## src/rtl/fetch_unit.sv

```systemverilog
// Instruction fetch stage.
// Holds the PC and requests one word at a time from instruction memory over a
// req/ack handshake. The returned word is registered as Instr and held until
// the downstream stage retires it. At retire the PC moves to PC+4, or to the
// word-aligned branch target when PCSrc is set. Two sticky flags are kept:
// fetch_err for a memory that never acks, align_err for a misaligned target.
module fetch_unit #(
    parameter logic [31:0] RESET_PC = 32'h0000_0000,
    parameter int          TIMEOUT  = 16,
    parameter int          CNT_W    = 5
) (
    input  logic        clk,
    input  logic        reset,
    output logic        imem_req,
    output logic [31:0] imem_addr,
    input  logic        imem_ack,
    input  logic [31:0] imem_rdata,
    output logic [31:0] Instr,
    output logic        instr_valid,
    input  logic        instr_ready,
    input  logic        PCSrc,
    input  logic [31:0] branch_target,
    output logic [31:0] PC,
    output logic [31:0] PCPlus8,
    output logic        fetch_err,
    output logic        align_err
);

    typedef enum logic [1:0] {
        IDLE  = 2'd0,
        FETCH = 2'd1,
        HOLD  = 2'd2,
        ERROR = 2'd3
    } state_t;

    // The last wait cycle tolerated before the fetch is declared dead.
    localparam logic [CNT_W-1:0] CNT_LAST = CNT_W'(TIMEOUT - 1);

    state_t           state_reg;
    logic [CNT_W-1:0] cnt_reg;

    // The address bus is simply the current PC; PCPlus8 is the R15 read value.
    assign imem_addr = PC;
    assign PCPlus8   = PC + 32'd8;

    // Fetch state machine with all outputs registered alongside the state.
    always_ff @(posedge clk or posedge reset) begin
        if (reset) begin
            state_reg   <= IDLE;
            cnt_reg     <= '0;
            PC          <= RESET_PC;
            Instr       <= 32'd0;
            instr_valid <= 1'b0;
            imem_req    <= 1'b0;
            fetch_err   <= 1'b0;
            align_err   <= 1'b0;
        end else begin
            case (state_reg)
                IDLE: begin
                    imem_req  <= 1'b1;
                    cnt_reg   <= '0;
                    state_reg <= FETCH;
                end

                FETCH: begin
                    if (imem_ack) begin
                        Instr       <= imem_rdata;
                        instr_valid <= 1'b1;
                        imem_req    <= 1'b0;
                        cnt_reg     <= '0;
                        state_reg   <= HOLD;
                    end else if (cnt_reg == CNT_LAST) begin
                        // Memory gave no answer in the allowed window: park here.
                        fetch_err <= 1'b1;
                        imem_req  <= 1'b0;
                        state_reg <= ERROR;
                    end else begin
                        cnt_reg <= cnt_reg + 1'b1;
                    end
                end

                HOLD: begin
                    // Branch inputs only matter at the retire edge.
                    if (instr_ready) begin
                        if (PCSrc) begin
                            PC <= {branch_target[31:2], 2'b00};
                            if (branch_target[1:0] != 2'b00) begin
                                align_err <= 1'b1;
                            end
                        end else begin
                            PC <= PC + 32'd4;
                        end
                        instr_valid <= 1'b0;
                        imem_req    <= 1'b1;
                        cnt_reg     <= '0;
                        state_reg   <= FETCH;
                    end
                end

                ERROR: begin
                    // Only reset leaves this state; the PC stays frozen.
                    imem_req    <= 1'b0;
                    instr_valid <= 1'b0;
                end

                default: begin
                    state_reg <= IDLE;
                end
            endcase
        end
    end

endmodule
```

## config.mk

```make
export PLATFORM = ihp-sg13g2
export DESIGN_NAME = fetch_unit
export DESIGN_NICKNAME = d
export VERILOG_FILES = /design/src/rtl/fetch_unit.sv
export SDC_FILE = /design/constraint.sdc
export NUM_CORES = 1
export LEC_CHECK = 0
export ABC_AREA = 1
export BUFFER_PORTS_ARGS = -buffer_cell sg13g2_buf_4
export CAP_MARGIN = 20
export CORE_MARGIN = 20
export CORE_UTILIZATION = 45
export DETAILED_ROUTE_END_ITERATION = 12
export GPL_TIMING_DRIVEN = 0
export PLACE_DENSITY = 0.82
export SYNTH_ARGS = -nofsm -noshare
export SYNTH_HDL_FRONTEND = slang
export SYNTH_SLANG_ARGS = --single-unit
```

## constraint.sdc

```tcl
create_clock -name clk -period 1.45 [get_ports clk]
set_input_delay 0 -clock clk [delete_from_list [all_inputs] [get_ports clk]]
set_output_delay 0 -clock clk [all_outputs]
set_load 0.005 [all_outputs]
```

==> Word level (Yosys, flattened, before mapping) <==
Index checks and enable logic that the tools add are counted.
{ "word_totals": {"inputBits": 69, "output_inout_bits": 132, "regBits": 75, "elab_cells": 48} }
{ "op_classes": {"reduce_logical": 12, "n_eq_ne": 8, "n_addsub": 3, "bitwise_logic": 1, "n_mux": 16} }
{ "op_table": {"columns": ["cell", "count"], "rows": [
  ["32-bit by 3-bit adder with 32-bit output (second input constant)", 1],
  ["32-bit by 4-bit adder with 32-bit output (second input constant)", 1],
  ["32-bit two-way mux", 1],
  ["5-bit two-way mux", 3],
  ["5-bit case mux with 3 select lines", 1],
  ["3-bit AND reduction", 4],
  ["2-bit two-way mux", 3],
  ["3-bit != test (second input constant)", 2],
  ["2-bit case mux with 3 select lines", 1],
  ["2-bit AND reduction", 3],
  ["3-bit nonzero test", 2],
  ["5-bit by 1-bit adder with 5-bit output (second input constant)", 1],
  ["5-bit by 4-bit == test with 1-bit output (second input constant)", 1],
  ["1-bit two-way mux", 5],
  ["2-bit == test (second input constant)", 2],
  ["2-bit != test (second input constant)", 2],
  ["1-bit case mux with 4 select lines", 1],
  ["4-bit AND reduction", 1],
  ["1-bit case mux with 3 select lines", 1],
  ["2-bit by 1-bit == test with 1-bit output (second input constant)", 1],
  ["2-bit logical NOT", 1],
  ["2-bit nonzero test", 1],
  ["1-bit inverter", 1]
]} }

==> Longest topological paths before layout <==
Gate-level depths: netlist of run 1.
{ "depth": {"ltp_word": 4, "mapped_depth": 11} }

==> Worst setup path after synthesis of run 1 <==
Ideal clock, no wire load.
{ "synth_path": {"path_type": "register to register", "startpoint": "reg PC[4]", "endpoint": "reg PC[25]", "required_time_ps": 1321, "t_arrival_ps": 997, "path_slack_ps": 323, "path_stages_with_launch": 8, "period_less_slack_ps": 1127, "setup_time_ps": 129, "path_cell_list": "dfrbpq_1 nand3_1 nor2_2 nand2_2 nor2_2 xnor2_1 nand2_2 a22oi_1"} }
{ "synth_between": {"elab_chain_len": 2} }
{ "synth_lines": {"columns": ["item", "line_no", "source"], "rows": [
  ["start: declaration", "23", "output logic [31:0] PC,"],
  ["start signal: assignment", "86", "PC <= {branch_target[31:2], 2'b00};"],
  ["start signal: assignment", "91", "PC <= PC + 32'd4;"],
  ["32-bit by 3-bit adder with 32-bit output", "91", null],
  ["32-bit two-way mux", "85", "if (PCSrc) begin"]
]} }
Every way passes these cells.
A chain may end at the register's enable or synchronous reset.

==> Worst setup path in the final report of run 1 <==
{ "layout_path": {"startpoint": "reg PC[11]", "endpoint": "out PCPlus8[19]"} }
{ "layout_between": {"elab_chain_len": 1} }
{ "layout_lines": {"columns": ["item", "line_no", "source"], "rows": [
  ["32-bit by 4-bit adder with 32-bit output", "44", "assign PCPlus8 = PC + 32'd8;"],
  ["end: declaration", "24", "output logic [31:0] PCPlus8,"]
]} }
Every way passes these cells.

==> impl_metrics.env, run 1 <==
export IMPL_floorplan_die_height_um=169
export IMPL_clock_root_buffer="sg13g2_buf_4"
export IMPL_syn2layout_area_growth_pct=69.5
export IMPL_worst_setup_path_start_kind="register"
export IMPL_maxCapViolations=0
export IMPL_post_drt_via_cell_ratio=5.88
export IMPL_crit_path_start="PC[11]"
export IMPL_count_of_nets_after_finishing=946
export IMPL_final_hold_violation_count=0
export IMPL_status="finished, violations left"
export IMPL_wl_um=26900
export IMPL_timing_hold_worst_class="input pin to register"
export IMPL_final_slew_viol_count=0
export IMPL_start_util_pct=46.7
export IMPL_leak_pwr_nw=348
export IMPL_initialDrtViolationCount=375
export IMPL_via_count=5183
export IMPL_max_stage_delay_ns=0.21
export IMPL_drc=0
export IMPL_timing_fmax_mhz=680
export IMPL_max_fanout_violation_count=1
export IMPL_worstReg2RegStart="PC[4]"
export IMPL_timing_critical_path_to="PCPlus8[19]"
export IMPL_grt_pass1_wl_um=37100
export IMPL_worst_pin_slew_ns=0.273
export IMPL_synth_largest_area_cell="sg13g2_dfrbpq_1"
export IMPL_post_route_period_util_pct=101
export IMPL_syn_mean_instance_area_um2=14.9
export IMPL_worst_path_max_delay_cell="sg13g2_dfrbpq_2"
export IMPL_n_tap_cell=0
export IMPL_worst_r2r_cell_count=10
export IMPL_preCtsSetupSlack_ns=-0.161
export IMPL_first_pass_iters=5
export IMPL_boundaryPins=201
export IMPL_die_w_um=169
export IMPL_endpoint_kind="primary output"
export IMPL_ys_seq_elements=73
export IMPL_drtAntennaViolNets=0
export IMPL_timing_final_ws_setup_ns=-0.0211
export IMPL_clkTransAtPathRegs_ns=0.04
export IMPL_post_route_min_period_ns=1.47
export IMPL_routabilityCongestion=0.574
export IMPL_mostFrequentLayoutCell="sg13g2_buf_4"
export IMPL_grt_start_max_net_pins=17
export IMPL_cts_sinks=73
export IMPL_worst_skew_pair_late_latency_ns=0.33
export IMPL_yosys_warnings=1
export IMPL_post_synth_inst_count=506
export IMPL_placed_wire_length_estimate_um=18900
export IMPL_cts_made_buffers=17
export IMPL_number_of_antenna_violations_at_the_first_check_in_global_routing=0
export IMPL_clk_path_buf_depth=2
export IMPL_ys_seq_area_share_pct=47.5
export IMPL_crit_fanout=5
export IMPL_layout_drive_gt1_share_pct=33.2
export IMPL_design_die_area_um2=28700
export IMPL_violations="max-fanout violations, negative setup slack"
export IMPL_non_filler_instance_count_after_layout=882
export IMPL_grtUsageTotal_pct=11.7
export IMPL_synth_area_leaders="sg13g2_dfrbpq_1 (48%), sg13g2_mux2_1 (7.7%), sg13g2_nand2_1 (7.1%)"
export IMPL_timing_clock_skew_ns=0.00472
export IMPL_most_frequent_cells_in_the_layout="sg13g2_buf_4 (196), sg13g2_buf_1 (130), sg13g2_dlygate4sd3_1 (68)"
export IMPL_reg2reg_setup_slack_ns=0.01
export IMPL_category_of_the_most_critical_setup_path="register to primary output"
export IMPL_worstPathArrival_ns=1.47
export IMPL_finalCoreUtilization_pct=79.2
export IMPL_tritoncts="done"
export IMPL_postSynth_topFlopCell="sg13g2_dfrbpq_1"
export IMPL_antenna_cells=0
export IMPL_setup_viol=1
export IMPL_synthesized_cell_area_um2=7520
export IMPL_synth_largest_type_area_fraction_pct=47.5
export IMPL_power_density_cell_area_nw_per_um2=344
export IMPL_power_ir_vdd_worst_mv=13.9
export IMPL_regToRegEndpoint="PC[18]"
export IMPL_grt_pass1_vias=4859
export IMPL_cp_required_ns=1.45
export IMPL_grt_overflow_total=0
export IMPL_timing_slew_headroom_pct=89.1
export IMPL_netlist_cell_type_count=29
export IMPL_rsz0062_at_grt="true"
export IMPL_total_power_mw=4.39
export IMPL_cts_htree_levels=4
export IMPL_floorplan_rows=33
export IMPL_numPortBuffers=194
export IMPL_post_drt_wl_per_cell_um=30.5
export IMPL_ordered_list_of_cells_on_the_worst_path="nand2_2 > nor2_2 > inv_2 > nor2_2 > nand2_2 > o21ai_1 > and2_1 > buf_4"
export IMPL_largest_register_ffs=32
export IMPL_setup_total_negative_slack_ns=-0.0211
export IMPL_placeableCoreArea_um2=16100
export IMPL_dp_cells=731
==> metrics by stage <==
step | hold WS (ns) | instance area [um^2]
floorplan | 0.0803 | 7560
global placement | 0.166 | 10400
detailed placement | 0.174 | 10600
CTS | 0.0364 | 12300
global route | 0.0471 | 12800
finish | 0.0514 | 12800
==> cells in the mapped netlist, types with 11 or more instances <==
cell type / count
sg13g2_a21oi_1: 30
sg13g2_a22oi_1: 20
sg13g2_buf_1: 50
sg13g2_dfrbpq_1: 73
sg13g2_inv_1: 58
sg13g2_mux2_1: 32
sg13g2_nand2_1: 74
sg13g2_nand3_1: 24
sg13g2_nor2_1: 34
sg13g2_nor2_2: 11
sg13g2_o21ai_1: 28
sg13g2_xnor2_1: 18
==> routing by layer <==
layer | wire [um] | GRT usage (%) | vias up
Metal1 | - | - | 2426
Metal2 | 14900 | 32.9 | 2438
Metal3 | 9880 | 15.7 | 307
Metal4 | 2110 | 0.594 | 12
Metal5 | 32 | 0 | -
==> final cells by class <==
cell class / count / area (um^2)
flip-flops and latches: 73 / 3610
clock buffers: 17 / 392
fillers: 598 / 3350
clock inverters: 7 / 38.1
repair buffers: 347 / 4560
tie cells: 6 / 43.5
multi-input cells: 317 / 3330
plain buffers: 54 / 428
inverters: 61 / 347
==> kinds of logic after synthesis <==
kind of cell,after synthesis,synth area share [%]
AOI/OAI and AO/OA,85,11.2
and+or+nand+nor,180,19.8
muxes,32,7.72
buffers and inverters,115,9.79
xor gates and xnor gates,20,3.86
other,1,0.0965
DFF,73,47.5
==> how the worst min path moves through the flow <==
stage / start / slack [ns] / depth (start not counted) / end
2_1_floorplan: imem_ack / 0.08 / 1 / state_reg[0]
3_3_place_gp: imem_ack / 0.17 / 2 / state_reg[0]
3_5_place_dp: imem_ack / 0.17 / 2 / state_reg[0]
4_1_cts: PCSrc / 0.04 / 7 / PC[31]
5_1_grt: PCSrc / 0.05 / 7 / PC[31]
6_report: PCSrc / 0.05 / 7 / PC[31]
==> repair_timing <==
item,in CTS,in global routing
pin swaps,15,19
setup buffers,16,44
gates resized for setup,26,30
setup endpoints to repair,21,33
hold endpoints to repair,68,0
hold buffers,68,0
==> critical path: cells and delay by family, from the launching register on <==
family                 cells  cell delay, ns
AOI/OAI and AO/OA          1            0.14
buffers and inverters      2            0.16
DFF                        1            0.21
and+or+nand+nor            5            0.63
==> power by group <==
group | total [mW] | switching, mW | internal, mW
Combinational | 0.318 | 0.114 | 0.203
Sequential | 2.64 | 0 | 2.64
Clock | 1.43 | 0.588 | 0.845
Power figures use the tool's default switching activity.
==> inputs of run 2 (changes only) <==
--- a/config.mk
+++ b/config.mk
@@ -9,10 +9,11 @@
 export BUFFER_PORTS_ARGS = -buffer_cell sg13g2_buf_4
 export CAP_MARGIN = 20
 export CORE_MARGIN = 20
-export CORE_UTILIZATION = 45
+export CORE_UTILIZATION = 23
 export DETAILED_ROUTE_END_ITERATION = 12
 export GPL_TIMING_DRIVEN = 0
-export PLACE_DENSITY = 0.82
+export MAX_ROUTING_LAYER = Metal4
+export PLACE_DENSITY = 0.48
 export SYNTH_ARGS = -nofsm -noshare
 export SYNTH_HDL_FRONTEND = slang
 export SYNTH_SLANG_ARGS = --single-unit
==> run 2 against run 1 <==
  * The run ends with max-fanout violations unresolved
  * Largest power group unchanged
  * Setup slack better by 0.064 ns
  * Critical endpoint is now PCPlus8[28]
  * Clock skew down 0.00055 ns
  * Critical path depth up 1
  * Fmax up 4.5%
  * Core utilization down 38 points
  * Via count down 12%
  * Hold slack worse by 0.0055 ns
==> impl_metrics.env, run 2 (same netlist as run 1, synthesis figures left out) <==
export IMPL_status="finished, violations left"
export IMPL_violations="max-fanout violations"
export IMPL_timing_slew_headroom_pct=88.4
export IMPL_clkTransAtPathRegs_ns=0.03
export IMPL_min_delay_path_depth=4
export IMPL_worstPathArrival_ns=1.41
export IMPL_syn2layout_area_growth_pct=74.5
export IMPL_post_drt_via_cell_ratio=5.15
export IMPL_leak_pwr_nw=1290
export IMPL_grt_pass1_wl_um=38000
export IMPL_post_route_min_period_ns=1.41
export IMPL_power_ir_vdd_worst_mv=13.9
export IMPL_whs_ns=0.0459
export IMPL_cts_made_buffers=17
export IMPL_metal2Wirelength_um=15500
export IMPL_worst_r2r_cell_count=10
export IMPL_clock_root_buffer="sg13g2_buf_8"
export IMPL_grtUsageTotal_pct=10.0
export IMPL_antenna_cells=0
export IMPL_number_of_antenna_violations_at_the_first_check_in_global_routing=0
export IMPL_setup_viol=0
export IMPL_floorplan_rows=47
export IMPL_count_of_nets_after_finishing=953
export IMPL_worst_setup_path_start_kind="register"
export IMPL_drtAntennaViolNets=0
export IMPL_post_route_period_util_pct=97.1
export IMPL_placed_wire_length_estimate_um=21300
export IMPL_fillers=2051
export IMPL_crit_fanout=7
export IMPL_routabilityCongestion=0.655
export IMPL_total_power_mw=5.37
export IMPL_floorplan_die_height_um=221
export IMPL_layout_drive_gt1_share_pct=33.5
export IMPL_timing_clock_skew_ns=0.00417
export IMPL_worst_pin_slew_ns=0.291
export IMPL_die_w_um=221
export IMPL_numPortBuffers=194
export IMPL_rsz0062_at_grt="true"
export IMPL_tritoncts="done"
export IMPL_dp_cells=731
export IMPL_design_die_area_um2=48800
export IMPL_maxCapViolations=0
export IMPL_power_density_cell_area_nw_per_um2=409
export IMPL_cts_htree_levels=4
export IMPL_clk_path_buf_depth=2
export IMPL_first_pass_iters=4
export IMPL_largest_register_ffs=32
export IMPL_final_slew_viol_count=0
export IMPL_cts_sinks=73
export IMPL_via_count=4580
export IMPL_grt_pass1_vias=4863
export IMPL_boundaryPins=201
export IMPL_placeableCoreArea_um2=32100
export IMPL_category_of_the_most_critical_setup_path="register to primary output"
export IMPL_mostFrequentLayoutCell="sg13g2_buf_4"
export IMPL_non_filler_instance_count_after_layout=889
export IMPL_initialDrtViolationCount=193
export IMPL_endpoint_kind="primary output"
export IMPL_final_hold_violation_count=0
export IMPL_start_util_pct=23.5
export IMPL_grt_start_max_net_pins=17
export IMPL_most_frequent_cells_in_the_layout="sg13g2_buf_4 (195), sg13g2_buf_1 (137), sg13g2_dlygate4sd3_1 (66)"
export IMPL_n_tap_cell=0
export IMPL_timing_hold_worst_class="input pin to register"
export IMPL_grt_overflow_total=0
export IMPL_setup_total_negative_slack_ns=0
export IMPL_wl_metal3_um=11000
export IMPL_max_fanout_violation_count=1
export IMPL_metal4_wirelength_um=425
export IMPL_worst_skew_pair_late_latency_ns=0.30
export IMPL_post_drt_wl_per_cell_um=30.2
export IMPL_cp_required_ns=1.45
export IMPL_wl_um=26900
export IMPL_drc=0
export IMPL_timing_fmax_mhz=710
==> run 2: cell types whose count changed in the layout (fill, tap and decap cells not counted), moves of 4 or more <==
cell           delta
sg13g2_buf_16    +16
sg13g2_buf_2      +4
sg13g2_buf_1      +7
sg13g2_buf_8     -17
==> run 2: cell type report <==
| class | count | area, um^2 | area share, % |
|---|---|---|---|
| multi-input combinational | 317 | 3330 | 25.4 |
| tie | 6 | 43.5 | 0.332 |
| clock buffer | 17 | 749 | 5.71 |
| clock inverter | 7 | 38.1 | 0.290 |
| inverter | 61 | 354 | 2.69 |
| buffer | 52 | 381 | 2.90 |
| timing repair buffer | 356 | 4610 | 35.1 |
| sequential | 73 | 3620 | 27.6 |
==> run 2: through the flow <==
stage	instance area (um^2)	utilization [%]	setup WS (ns)
after global routing	13100	40.9	-0.0495
after CTS	12800	39.8	-0.00636
after global placement	10400	32.4	-0.0995
after floorplan	7560	-	0.323
after detailed placement	10600	33.0	-0.283
final	13100	40.9	0.0424
==> run 2: what timing repair did <==
item                                    CTS  global route
hold buffers                             66             0
endpoints found under the setup margin   27            30
endpoints found under the hold margin    65             0
resized for setup                        32            27
gates cloned                              0             0
setup buffers                            30            43
pin swaps                                16            20
==> run 2: critical path, stage by stage (launching register included) <==
cell,delay (ns)
sg13g2_dfrbpq_2,0.24
sg13g2_nand2_1,0.10
sg13g2_inv_1,0.09
sg13g2_nand2_2,0.10
sg13g2_buf_1,0.10
sg13g2_nor4_2,0.09
sg13g2_buf_2,0.13
sg13g2_a21oi_1,0.09
sg13g2_a21oi_2,0.08
sg13g2_buf_4,0.10
==> run 2: layer usage <==
layer	up-vias	part of all wire, %	track usage, %
Metal5	-	0	-
Metal2	2078	58	19.0
Metal1	2440	-	-
Metal4	0	1.6	0.173
Metal3	62	41	10.7
==> run 2: where the power goes <==
part | switching, mW | internal [mW]
registers | 0 | 2.64
logic | 0.110 | 0.201
clock network | 0.750 | 1.66
==> run 2: final timing paths <==
kind                       slack (ns)          end  startpoint
min in group asynchronous        0.07    Instr[23]       reset
max reg2reg                      0.09       PC[21]       PC[5]
min                              0.05       PC[15]       PCSrc
max                              0.04  PCPlus8[28]      PC[14]
min reg2reg                      0.28    align_err   align_err
max in group asynchronous        0.78    Instr[20]       reset
